==> config.mk <==
export PLATFORM = asap7
export DESIGN_NAME = count_capture_fifo
export DESIGN_NICKNAME = d
export VERILOG_FILES = /design/src/rtl/count_capture_pkg.sv /design/src/rtl/count_capture_mem.sv /design/src/rtl/count_capture_fifo.sv
export SDC_FILE = /design/constraint.sdc
export NUM_CORES = 1
export LEC_CHECK = 0
export ABC_AREA = 0
export BUFFER_PORTS_ARGS = -buffer_cell BUFx2_ASAP7_75t_R
export CORE_MARGIN = 1.5
export CORE_UTILIZATION = 54
export CORNER = BC
export CTS_CLUSTER_SIZE = 14
export DETAILED_ROUTE_END_ITERATION = 8
export PLACE_DENSITY = 0.75
export SYNTH_ARGS = -nofsm -noshare
export SYNTH_HDL_FRONTEND = slang
export SYNTH_SLANG_ARGS = --single-unit
==> constraint.sdc <==
# times in ps, capacitances in fF
create_clock -name clk -period 280 [get_ports clk]
set_clock_uncertainty 20 [all_clocks]
set_input_delay 14 -clock clk [delete_from_list [all_inputs] [get_ports clk]]
set_output_delay 14 -clock clk [all_outputs]
set_load 2 [all_outputs]
==> src/rtl/count_capture_pkg.sv <==
// Shared types and constants for the counter-capture FIFO.
// Entry layout is {tc, value}; a timestamp is prepended when stored.
package count_capture_pkg;

  localparam int CW_DEF = 4;
  localparam logic [CW_DEF-1:0] TC_VAL = {CW_DEF{1'b1}};
  localparam int DROP_W = 8;

  typedef struct packed {
    logic              tc;
    logic [CW_DEF-1:0] value;
  } entry_t;

  localparam int ENTRY_W = $bits(entry_t);

endpackage

==> src/rtl/count_capture_mem.sv <==
// DEPTH x W register array, one write port, registered head read.
// A same-cycle write to the head address is bypassed into the read register.
module count_capture_mem #(
  parameter int DEPTH = 8,
  parameter int W     = 5
) (
  input  logic                     clk,
  input  logic                     reset,
  input  logic                     wr_en,
  input  logic [$clog2(DEPTH)-1:0] wr_ptr,
  input  logic [W-1:0]             wr_data,
  input  logic [$clog2(DEPTH)-1:0] rd_ptr,
  output logic [W-1:0]             rd_data
);

  logic [W-1:0] mem_q [DEPTH];
  logic [W-1:0] rd_data_d, rd_data_q;

  always_comb begin
    rd_data_d = mem_q[rd_ptr];
    if (wr_en && (wr_ptr == rd_ptr))
      rd_data_d = wr_data;
  end

  always_ff @(posedge clk) begin
    if (wr_en)
      mem_q[wr_ptr] <= wr_data;
  end

  always_ff @(posedge clk) begin
    if (reset)
      rd_data_q <= '0;
    else
      rd_data_q <= rd_data_d;
  end

  assign rd_data = rd_data_q;

endmodule

==> src/rtl/count_capture_fifo.sv <==
// Captures counter value changes into a FIFO with overrun tracking.
// Optional COUNT_CAPTURE_TSTAMP_EN stores a cycle timestamp per entry.
module count_capture_fifo
  import count_capture_pkg::*;
#(
  parameter int DEPTH = 8,
  parameter int CW    = CW_DEF,
  parameter int TSW   = 8
) (
  input  logic                       clk,
  input  logic                       reset,
  input  logic [CW-1:0]              count_in,
  input  logic                       sample_en,
  output logic                       out_valid,
  input  logic                       out_ready,
  output logic [CW:0]                out_data,
  output logic [TSW-1:0]             out_tstamp,
  output logic [$clog2(DEPTH):0]     level,
  output logic                       overflow,
  output logic [DROP_W-1:0]          drop_cnt,
  input  logic                       ovf_clr
);

  localparam int PW = $clog2(DEPTH);
  localparam int LW = PW + 1;
`ifdef COUNT_CAPTURE_TSTAMP_EN
  localparam int EW = ENTRY_W + TSW;
`else
  localparam int EW = ENTRY_W;
`endif

  logic [CW-1:0]     last_val_q, last_val_d;
  logic              last_vld_q, last_vld_d;
  logic [PW-1:0]     wr_ptr_q, wr_ptr_d;
  logic [PW-1:0]     rd_ptr_q, rd_ptr_d;
  logic [LW-1:0]     level_q, level_d;
  logic              overflow_q, overflow_d;
  logic [DROP_W-1:0] drop_cnt_q, drop_cnt_d;

  logic   push_req, pop, full, wr_en, drop;
  entry_t ent;
  logic [EW-1:0] wr_data, rd_data;

  always_comb begin
    ent.tc    = (count_in == TC_VAL);
    ent.value = count_in;
    push_req  = sample_en &&
                (!last_vld_q || (count_in != last_val_q));
    pop       = (level_q != '0) && out_ready;
    full      = (level_q == LW'(DEPTH));
    wr_en     = push_req && (!full || pop);
    drop      = push_req && full && !pop;

    last_val_d = push_req ? count_in : last_val_q;
    last_vld_d = last_vld_q || push_req;
    wr_ptr_d   = wr_en ? wr_ptr_q + PW'(1) : wr_ptr_q;
    rd_ptr_d   = pop ? rd_ptr_q + PW'(1) : rd_ptr_q;
    level_d    = level_q + LW'(wr_en) - LW'(pop);

    // a drop in the same cycle as a clear restarts the count at one
    overflow_d = overflow_q;
    drop_cnt_d = drop_cnt_q;
    if (drop) begin
      overflow_d = 1'b1;
      if (ovf_clr)
        drop_cnt_d = DROP_W'(1);
      else if (!(&drop_cnt_q))
        drop_cnt_d = drop_cnt_q + DROP_W'(1);
    end else if (ovf_clr) begin
      overflow_d = 1'b0;
      drop_cnt_d = '0;
    end
  end

  always_ff @(posedge clk) begin
    if (reset) begin
      last_val_q <= '0;
      last_vld_q <= 1'b0;
      wr_ptr_q   <= '0;
      rd_ptr_q   <= '0;
      level_q    <= '0;
      overflow_q <= 1'b0;
      drop_cnt_q <= '0;
    end else begin
      last_val_q <= last_val_d;
      last_vld_q <= last_vld_d;
      wr_ptr_q   <= wr_ptr_d;
      rd_ptr_q   <= rd_ptr_d;
      level_q    <= level_d;
      overflow_q <= overflow_d;
      drop_cnt_q <= drop_cnt_d;
    end
  end

`ifdef COUNT_CAPTURE_TSTAMP_EN
  logic [TSW-1:0] ts_q, ts_d;

  always_comb ts_d = ts_q + TSW'(1);

  always_ff @(posedge clk) begin
    if (reset)
      ts_q <= '0;
    else
      ts_q <= ts_d;
  end

  assign wr_data    = {ts_q, ent};
  assign out_tstamp = rd_data[EW-1 -: TSW];
`else
  assign wr_data    = ent;
  assign out_tstamp = '0;
`endif

  count_capture_mem #(
    .DEPTH (DEPTH),
    .W     (EW)
  ) u_mem (
    .clk     (clk),
    .reset   (reset),
    .wr_en   (wr_en),
    .wr_ptr  (wr_ptr_q),
    .wr_data (wr_data),
    .rd_ptr  (rd_ptr_d),
    .rd_data (rd_data)
  );

  assign out_valid = (level_q != '0);
  assign out_data  = rd_data[ENTRY_W-1:0];
  assign level     = level_q;
  assign overflow  = overflow_q;
  assign drop_cnt  = drop_cnt_q;

endmodule

# After elaboration in Yosys (flattened, before gate mapping)
# Memories as Yosys holds them, arrays and structs flattened. A register that Yosys moved wholly into a read port is not among the register bits.
# Index checks and enable logic that the tools add are counted.
totals:
  rom_bits: 0
  register_bits: 24
  inputBits: 9
  n_memories: 1
  elab_cells: 41
  mem_bits_rw: 40
  out_inout_bits: 27
  latchBits: 0
op_classes:
  mux: 9
  add_sub_neg: 5
  bitwise_logic: 0
  magnitude_cmp: 0
  shifts: 0
  multipliers: 0
  eq_ne: 4
  reduce_logical: 15
  n_div: 0
mem_list:
  columns: ["memory", "depth", "width", "rd", "rd_clocked_by_memory_dff", "wr", "line", "text"]
  rows:
  - ["u_mem.mem_q", 8, 5, 1, 1, 1, "count_capture_mem.sv:16", "logic [W-1:0] mem_q [DEPTH];"]
op_table:
  columns: ["cell", "n"]
  rows:
  - ["$mux 8", 4]
  - ["$add 8x1->8 const B", 1]
  - ["$eq 4x4->1 const B", 2]
  - ["$reduce_and 8->1", 1]
  - ["$add 3x1->3 const B", 2]
  - ["$logic_and 1x1->1", 5]
  - ["$add 4x1->4", 1]
  - ["$mux 1", 4]
  - ["$ne 4x4->1", 1]
  - ["$reduce_bool 4->1", 1]
  - ["$sub 4x1->4", 1]
  - ["$logic_not 1->1", 3]
  - ["$logic_or 1x1->1", 3]
  - ["$mux 3", 1]
  - ["$ne 2x2->1 const B", 1]
  - ["$reduce_and 2->1", 1]
  - ["$reduce_bool 2->1", 1]

# Logic depth before layout (Yosys ltp)
# Gate-level depths: netlist (run 1).
logic_depth:
  depth_word: 7
  ltp_mapped: 11
  mapped_depth_nobuf: 9

# Modules after synthesis
# From an unflattened synthesis (run 1), not the netlist that was laid out.
unflattened:
  hier_cells: 418
  area_unflattened_um2: 52.503
modules_own_cells:
  columns: ["mod", "n_inst", "cells_each", "seq_area_each_um2", "area_per_inst_um2"]
  rows:
  - ["count_capture_mem", 1, 249, 13.122, 31.362]
  - ["count_capture_fifo", 1, 169, 6.998, 21.141]

# Worst setup path before layout (run 1)
# OpenSTA, ideal clock, no wires.
synth_path:
  path_kind: "flip-flop to flip-flop"
  start: "reg last_val_q[0]"
  end: "reg level_q[2], in the netlist level[2]"
  path_slack_ps: 3.5
  arrival_time_ps: 241.4
  setup_ps: 15.0
  path_buffers: 0
  required_time_ps: 245.0
  path_stages_with_launch: 10
  path_cell_list: "DFFHQNx1 XNOR2x1 OR5x1 NAND2x1 AO21x1 NAND2x1 FAx1 XNOR2x2 XNOR2x2 AND2x2"
synth_between:
  elab_chain_cells: 6
synth_lines:
  columns: ["item", "line", "text"]
  rows:
  - ["start: declaration", "count_capture_fifo.sv:32", "logic [CW-1:0] last_val_q, last_val_d;"]
  - ["start signal: assignment", "count_capture_fifo.sv:85", "last_val_q <= last_val_d;"]
  - ["$ne 4x4->1", "count_capture_fifo.sv:48", "(!last_vld_q || (count_in != last_val_q));"]
  - ["$logic_or 1x1->1", "count_capture_fifo.sv:48", null]
  - ["$logic_and 1x1->1", "count_capture_fifo.sv:47", "push_req = sample_en &&"]
  - ["$logic_and 1x1->1", "count_capture_fifo.sv:51", "wr_en = push_req && (!full || pop);"]
  - ["$add 4x1->4", "count_capture_fifo.sv:58", "level_d = level_q + LW'(wr_en) - LW'(pop);"]
  - ["$sub 4x1->4", "count_capture_fifo.sv:58", null]
  - ["end signal: assignment", "count_capture_fifo.sv:89", "level_q <= level_d;"]
  - ["end: declaration", "count_capture_fifo.sv:36", "logic [LW-1:0] level_q, level_d;"]
# No other way between the ends.
# A chain may end at the register's enable or synchronous reset.

# Worst setup path after layout (run 1)
layout_path:
  start: "reg level_q[1], in the netlist level[1]"
  end: "reg level_q[2], in the netlist level[2]"
layout_between:
  elab_chain_cells: 6
  word_cells_on_any_way: 8
  cone_classes: "2 x add/sub; 1 x eq/ne; 5 x reduce/logical"
layout_lines:
  columns: ["item", "line"]
  rows:
  - ["$eq 4x4->1 / $reduce_bool 4->1 (equally long branches)", "count_capture_fifo.sv:50, count_capture_fifo.sv:49"]
  - ["$logic_not 1->1 / $logic_and 1x1->1 (equally long branches)", "count_capture_fifo.sv:51, count_capture_fifo.sv:49"]
  - ["$logic_or 1x1->1", "count_capture_fifo.sv:51"]
  - ["$logic_and 1x1->1", "count_capture_fifo.sv:51"]
  - ["$add 4x1->4", "count_capture_fifo.sv:58"]
  - ["$sub 4x1->4 *", "count_capture_fifo.sv:58"]
# Every way passes the cells marked *; elsewhere a longest branch is shown, timed or not.

==> metrics.txt, run 1 <==
DRT Pass-1 Iters 4; largest net degree at the start of global routing 22; clk sink count 69; Compound-Gate Fraction of Synth Area 0.249; final wirelength 1.06 mm; critical path endpoint level[2]; Post-DRT Antenna Nets 0; status complete, no violations; Slew Viols, Final 0; peak fanout along the critical path 21; grt M3 use 0.150; GR Util M2 0.170; CTS tree built; Cells after Synth 436; Reg clk slew, reported paths 27 ps; Routed wire per std cell 1.90 µm; area leader, netlist DFFHQNx1; synth top area cells DFFHQNx1, NAND2x1, OA21x2, BUFx2, INVx1; DR WL M3 517 µm; final core occ 0.614; M2 WL 414 µm; Crit path largest cell delay 51 ps; final worst path period share 0.959; fin nets 491; xor and xnor fraction of the mapped netlist area 0.0326; DRC Markers 0; synthesized area per cell 0.128 µm²; f_max 3720 MHz; core area 101 µm²; commonest non-fill, non-tap cells in the layout DFFHQNx1, NAND2x1, BUFx2; worst reg2reg setup slack 11 ps; Yosys Warn Count 1; vias in the first global route 3564; R2R Path End level[2]; HPWL after DPL 772 µm; type of the tightest min-delay check input pin to register; logic gate share of total power 0.429; Post-Syn Area 55.9 µm²; initial DRC count 79; Max-cap violations 0; Peak VDD IR 7410 µV; die area 174 µm²; final setup vio count 0; dpl ws 14.3 ps; async set-or-reset flop fraction in the synthesized netlist 0; CP required 298 ps; commonest non-fill, non-tap cell in the layout DFFHQNx1; n_diodes 0; number of buffers created by CTS 9; Worst Tran Pin Value 102 ps; Hold Slack 2.78 ps; via count 3889; largest family of logic cells by synthesized area simple AND/OR/NAND/NOR gates; overflow left after global routing 0; ratio of cells with drive above 1 in the final layout 0.397; CP Cell Sequence AND4x2 -> BUFx6f -> NOR2x1 -> AO21x1 -> NAND2x1 -> FAx1 -> XNOR2x2 -> XNOR2x2 -> AND2x2; Seq/Total Area, Yosys 0.360; first-pass GRT wire length 1.70 mm; post-CTS resize count 0; Die Span Y 13.2 µm; post-CTS setup buffer count 0; Row Count 37; cell repeated most along the worst path XNOR2x2; RSZ-0062 raised after global routing false; startpoint types register; net switching power 0.000503 W; Distinct cells, synth 37; die width 13.2 µm; Setup CP Type register to register; # IOs 36; r2r startpoint level[1]; Synth top area share 0.360; H-tree levels 3; Final Hold Fails 0; Tot Pwr 0.00152 W; final setup TNS 0 ps; switching share of power 0.332; M4 wire length 98 µm; Layout area overhead 11.3%; Placer Congestion 0.562; Worst Setup End Kind register; Root Driver BUFx2; CP startpoint level[1]; slew margin rel. 0.682; routed vias/inst 6.94; adder-cell share of the synthesized area 0.00365; register bit count reported by yosys 69; GRT M4 Usage 0.0194; setup ws final 11.4 ps; register share of total power 0.379; power per cell area 24400 nW/µm²; slowest stage cell, crit path DFFHQNx1; clock share of power 0.192; Final min period 269 ps; CTS max path bufs 2; gr busiest metal M2; GRT Total Usage 0.0746; R2R depth 9; clock latency on the worst-skew pair 47 ps; port bufs 27; Synth Flop Type DFFHQNx1; crit path DAT 287 ps; Initial Util 0.551; Pleak 38.1 nW; Internal 0.00101 W; Simple-Gate Fraction of Synth Area 0.257
## state kept, by name (all words and copies together), names as in the netlist
signal         cells
drop_cnt           8
last_val_q         4
last_vld_q         1
level              4
overflow           1
rd_ptr_q           3
u_mem.mem_q       40
u_mem.rd_data      5
wr_ptr_q           3
## critical path, delay by kind of cell (launching register included)
family	cells	cell delay [ps]
adder cells (fa/ha/maj)	1	16
buffers and inverters	1	21
XOR/XNOR	2	45
AND/OR/NAND/NOR	4	79
AO/OA/AOI/OAI	1	25
flip-flops	1	51
## worst min path at each step
stage                   start     endpoint  slack [ps]  cells past startpoint
global placement        reset   last_vld_q          15                      2
CTS                 out_ready     overflow         0.8                      5
global route          ovf_clr  drop_cnt[7]           1                      6
detailed placement      reset   last_vld_q          15                      2
finish              out_ready     level[3]           3                      6
floorplan             ovf_clr  drop_cnt[1]           3                      2
## metal layers
metal / vias to the layer above / share of wire
M2: 2113 / 0.39
M1: 1563 / -
M6: 0 / 0
M4: 32 / 0.092
M3: 181 / 0.49
M7: - / 0
M5: 0 / 0.030
## Yosys cell counts (7+ instances only)
master and count:
AND2x2 16, OA211x2 16, BUFx2 31, AOI21x1 7, OA21x2 44, AND4x1 9, DFFHQNx1 69, OR3x1 14
INVx1 47, AO31x2 8, AO21x1 7, XNOR2x2 7, OR4x1 13, AND3x1 23, NAND2x1 60
## cell families (layout without fill, tap and decap cells)
family / count (synthesis) / count (layout)
compound gates: 112 / 112
fa+ha+maj: 1 / 1
flops: 69 / 69
buf+inv: 87 / 130
other cells: 1 / 8
xor+xnor: 11 / 11
simple gates: 155 / 155
## final cells by class
type                       instances  area, µm²
sequential                        69       20.1
inverter                          47       2.06
multi-input combinational        279       30.3
clock inverter                     1     0.0729
clock buffer                      15       1.82
tap                               74       2.16
timing repair buffer              67       5.35
fill                             502       39.2
tie                                8      0.350
## timing repair
item	CTS	global route
hold buffers	20	0
endpoints found under the hold margin	55	0
endpoints found under the setup margin	0	0
## power groups by stage
stage | sequential, W | combinational, W | clock (W)
after CTS | 0.000575 | 0.000651 | 0.000295
after floorplan | 0.000575 | 0.000583 | 0
after global routing | 0.000580 | 0.000675 | 0.000306
after detailed placement | 0.000590 | 0.000643 | 0
final | 0.000575 | 0.000650 | 0.000291
after global placement | 0.000589 | 0.000638 | 0
## stage by stage
| stage | cells | cell area, µm² |
|---|---|---|
| after floorplan | 443 | 56.2 |
| after global placement | 524 | 58.9 |
| after detailed placement | 524 | 58.9 |
| after CTS | 560 | 62.2 |
| after global routing | 560 | 62.2 |
| final | 560 | 62.2 |
Power figures use the tool's default switching activity.
==> inputs of run 2 (changes only) <==
--- a/config.mk
+++ b/config.mk
@@ -13,6 +13,7 @@
 export CTS_CLUSTER_SIZE = 14
 export DETAILED_ROUTE_END_ITERATION = 8
 export PLACE_DENSITY = 0.75
+export SETUP_SLACK_MARGIN = 20.0
 export SYNTH_ARGS = -nofsm -noshare
 export SYNTH_HDL_FRONTEND = slang
 export SYNTH_SLANG_ARGS = --single-unit
==> metrics.txt, run 2 (same netlist as run 1, synthesis figures left out) <==
Internal 0.00105 W; power per cell area 24600 nW/µm²; core area 101 µm²; Final Hold Fails 0; register share of total power 0.363; port bufs 27; CP Cell Sequence XNOR2x1 -> OR5x2 -> AND3x1 -> AO21x1 -> NAND2x1 -> FAx1 -> XNOR2x2 -> XNOR2x2 -> AND2x2; Die Span Y 13.2 µm; startpoint types register; die width 13.2 µm; Largest Register u_mem.mem_q; slew margin rel. 0.680; net switching power 0.000509 W; overflow left after global routing 0; CP required 299 ps; type of the tightest min-delay check input pin to register; clock share of power 0.207; Routed wire per std cell 1.93 µm; CTS max path bufs 2; first-pass GRT wire length 1.76 mm; final setup TNS 0 ps; Layout area overhead 13.4%; f_max 3870 MHz; Post-DRT Antenna Nets 0; Fill cells 498; final worst path period share 0.923; ratio of cells with drive above 1 in the final layout 0.416; setup ws final 21.5 ps; peak fanout along the critical path 3; initial DRC count 93; Crit path largest cell delay 45 ps; Worst Setup End Kind register; fin nets 500; final core occ 0.625; dpl ws 11.7 ps; Slew Viols, Final 0; Reg clk slew, reported paths 26 ps; Setup CP Type register to register; DRC Markers 0; logic gate share of total power 0.430; RSZ-0062 raised after global routing true; Placer Congestion 0.579; Final min period 259 ps; routed vias/inst 7.04; GRT Total Usage 0.0773; cell repeated most along the worst path XNOR2x2; Initial Util 0.551; largest net degree at the start of global routing 20; Row Count 37; CTS tree built; switching share of power 0.326; clk sink count 69; HPWL after DPL 760 µm; Peak VDD IR 6560 µV; number of buffers created by CTS 9; Worst Tran Pin Value 102 ps; final setup vio count 0; clock latency on the worst-skew pair 47 ps; Max-cap violations 0; H-tree levels 3; DRT Pass-1 Iters 4; commonest non-fill, non-tap cell in the layout DFFHQNx1; Pleak 39.3 nW; n_diodes 0; commonest non-fill, non-tap cells in the layout DFFHQNx1, NAND2x1, BUFx2; # IOs 36; crit path DAT 278 ps; max FFs per register 40; vias in the first global route 3629; status complete, no violations; slowest stage cell, crit path DFFHQNx1; via count 4008; Root Driver BUFx2; final wirelength 1.10 mm; die area 174 µm²
run 2: cell count changes in the layout (fill, tap and decap cells not counted), sizes merged:
cell	delta
INV	-1
BUF	+10
run 2: stage by stage:
step	cell area (µm²)	std cells	hold WS (ps)	total power, W
after floorplan	56.4	443	3.47	0.00116
after global placement	59.0	524	13.6	0.00122
after detailed placement	59.0	524	14.2	0.00123
after CTS	63.1	566	0.0912	0.00155
after global routing	63.4	569	2.04	0.00160
final	63.4	569	5.45	0.00156
run 2: cell type report:
cell class / count / area, µm² / share of cell area
clock buffer: 16 / 2.14 / 0.0338
inverter: 47 / 2.06 / 0.0324
multi-input combinational: 279 / 30.4 / 0.480
sequential: 69 / 20.1 / 0.318
tap: 74 / 2.16 / 0.0340
tie: 8 / 0.350 / 0.00552
timing repair buffer: 76 / 6.09 / 0.0962
run 2: worst max-delay path: cells and delay by family, from the launching register on:
family,cells,cell delay [ps]
simple gates,4,87
xor+xnor,3,62
flops,1,45
compound gates,1,20
fa+ha+maj,1,16
run 2: final timing paths:
check                endpoint  depth (start not counted)  slack, ps           from
setup / recovery     level[2]                          9         22  last_val_q[2]
hold / removal    drop_cnt[7]                          6          5        ovf_clr
setup reg to reg     level[2]                          9         22  last_val_q[2]
hold reg to reg   drop_cnt[7]                          1         19    drop_cnt[7]
run 2: routing by layer:
metal | global-route usage | vias up | wire length, µm
M1 | - | 1583 | -
M2 | 0.176 | 2154 | 419
M3 | 0.150 | 229 | 537
M4 | 0.0257 | 42 | 103
M5 | 0.0245 | 0 | 37
M6 | 0 | 0 | 0
M7 | 0 | - | 0
run 2: power groups by stage:
| stage | clock (W) | sequential (W) | combinational [W] |
|---|---|---|---|
| 2_1_floorplan | 0 | 0.000576 | 0.000586 |
| 3_3_place_gp | 0 | 0.000583 | 0.000638 |
| 3_5_place_dp | 0 | 0.000583 | 0.000643 |
| 4_1_cts | 0.000325 | 0.000566 | 0.000662 |
| 5_1_grt | 0.000334 | 0.000571 | 0.000697 |
| 6_report | 0.000323 | 0.000566 | 0.000671 |
run 2: timing repair:
| item | CTS | global route |
|---|---|---|
| gates resized for setup | 1 | 0 |
| setup endpoints to repair | 6 | 5 |
| hold buffers | 20 | 1 |
| pin swaps | 1 | 2 |
| hold endpoints to repair | 55 | 1 |
| setup buffers | 6 | 2 |
==> inputs of run 3 (changes only) <==
--- a/config.mk
+++ b/config.mk
@@ -12,6 +12,7 @@
 export CORNER = BC
 export CTS_CLUSTER_SIZE = 14
 export DETAILED_ROUTE_END_ITERATION = 8
+export MAX_ROUTING_LAYER = M5
 export PLACE_DENSITY = 0.75
 export SETUP_SLACK_MARGIN = 20.0
 export SYNTH_ARGS = -nofsm -noshare
==> constraint.sdc (replaced) <==
# times in ps, capacitances in fF
create_clock -name clk -period 280 [get_ports clk]
set_clock_uncertainty 20 [all_clocks]
set_input_delay 42 -clock clk [delete_from_list [all_inputs] [get_ports clk]]
set_output_delay 42 -clock clk [all_outputs]
set_load 2 [all_outputs]
==> metrics.txt, run 3 (same netlist as run 1, synthesis figures left out) <==
r2r startpoint last_val_q[2]; CP startpoint last_val_q[2]; n_diodes 0; Post-DRT Antenna Nets 0; Final Hold Fails 0; Hold Crit Start out_ready; DRT Pass-1 Iters 4; first-pass GRT wire length 1.72 mm; Final min period 256 ps; M2 WL 448 µm; register share of total power 0.384; vias in the first global route 3505; placed cell areas 59.1 µm²; peak fanout along the critical path 3; Placer Congestion 0.631; ratio of cells with drive above 1 in the final layout 0.386; via count 3811; die width 13.2 µm; worst reg2reg setup slack 24 ps; Setup CP Type register to register; Row Count 37; port bufs 27; Worst Tran Pin Value 107 ps; routed vias/inst 6.99; type of the tightest min-delay check input pin to register; commonest non-fill, non-tap cells in the layout DFFHQNx1, NAND2x1, INVx1; Largest Register u_mem.mem_q; gr busiest metal M2; startpoint types register; Routed wire per std cell 1.95 µm; Peak VDD IR 8270 µV; RSZ-0062 raised after global routing true; switching share of power 0.337; GRT Total Usage 0.0978; Max-cap violations 0; largest net degree at the start of global routing 22; die area 174 µm²; status complete, no violations; DR WL M3 514 µm; GRT M4 Usage 0.0221; R2R depth 9; Worst Setup End Kind register; final wirelength 1.06 mm; Slew Viols, Final 0; power per cell area 24300 nW/µm²; CTS tree built; storage element area 20.1 µm²; cell repeated most along the worst path XNOR2x2; logic gate share of total power 0.445; final worst path period share 0.914; post-CTS resize count 0; Fill cells 547; slowest stage cell, crit path DFFHQNx1; f_max 3910 MHz; Reg clk slew, reported paths 26 ps; fin nets 477; Crit path largest cell delay 47 ps; H-tree levels 3; final setup TNS 0 ps; M4 wire length 66 µm; finished layout cell area 61.1 µm²; hold path depth 4; R2R Path End level[2]; Root Driver BUFx2; initial DRC count 119; crit path DAT 275 ps; overflow left after global routing 0; clock latency on the worst-skew pair 47 ps; CTS max path bufs 2; clk sink count 69; commonest non-fill, non-tap cell in the layout DFFHQNx1; Initial Util 0.551; HPWL after DPL 767 µm; clock share of power 0.172; Multi-input gate area 30.4 µm²; max FFs per register 40; CP Cell Sequence XNOR2x1 -> OR5x2 -> NAND2x2 -> AO21x1 -> NAND2x1 -> FAx1 -> XNOR2x2 -> XNOR2x2 -> AND2x2; # IOs 36; slew margin rel. 0.667; CP required 299 ps; grt M3 use 0.144; Die Span Y 13.2 µm; net switching power 0.000499 W; Worst Hold Endpoint level[3]; core area 101 µm²; GR Util M2 0.179; Internal 0.000984 W; DRC Markers 0; Layout area overhead 9.28%; final setup vio count 0; number of buffers created by CTS 9; Pleak 37.5 nW
==> run 3: cell count changes in the layout (fill, tap and decap cells not counted) <==
cell,change
BUFx4f,-3
BUFx6f,+1
BUFx3,-5
BUFx2,-17
BUFx12,+2
BUFx24,-2
==> run 3: area by class of cell <==
class / count / area share
Tie cell: 8 / 0.00573
Inverter: 47 / 0.0337
Clock buffer: 15 / 0.0258
Timing Repair Buffer: 53 / 0.0716
Sequential cell: 69 / 0.330
Tap cell: 74 / 0.0353
Multi-Input combinational cell: 279 / 0.498
==> run 3: worst max-delay path by stage <==
stage	to	slack, ps	cells after the start
2_1_floorplan	level[2]	12	9
3_3_place_gp	level[2]	10	10
3_5_place_dp	level[2]	9	10
4_1_cts	level[2]	23	9
5_1_grt	level[2]	18	9
6_report	level[2]	24	9
==> run 3: worst max-delay path: cells and delay by family, from the launching register on <==
family	cells	cell delay [ps]
compound gates	1	18
xor+xnor	3	66
flops	1	47
fa+ha+maj	1	18
simple gates	4	80
==> run 3: per-layer routing <==
| metal | up-vias | part of all wire |
|---|---|---|
| M7 | - | 0 |
| M6 | 0 | 0 |
| M5 | 0 | 0.029 |
| M4 | 33 | 0.062 |
| M3 | 165 | 0.48 |
| M2 | 2077 | 0.42 |
| M1 | 1536 | - |
==> run 3: metrics by stage <==
step	setup slack [ps]	cells	power [W]	hold slack [ps]	util
after floorplan	11.7	443	0.00116	14.2	-
after global placement	10.4	525	0.00123	16.9	0.583
after detailed placement	9.26	525	0.00124	17.3	0.583
after CTS	22.5	542	0.00148	0.694	0.600
after global routing	17.9	545	0.00153	6.31	0.602
final	24.2	545	0.00148	8.54	0.602
==> run 3: repair_timing <==
action	CTS	global route
hold endpoints to repair	5	1
setup buffers	0	2
setup endpoints to repair	0	6
hold buffers	2	1
==> run 3: power by group through the flow <==
stage / clock [W] / sequential [W] / combinational (W)
after floorplan: 0 / 0.000576 / 0.000586
after global placement: 0 / 0.000584 / 0.000646
after detailed placement: 0 / 0.000584 / 0.000651
after CTS: 0.000256 / 0.000569 / 0.000653
after global routing: 0.000267 / 0.000575 / 0.000687
final: 0.000255 / 0.000570 / 0.000660
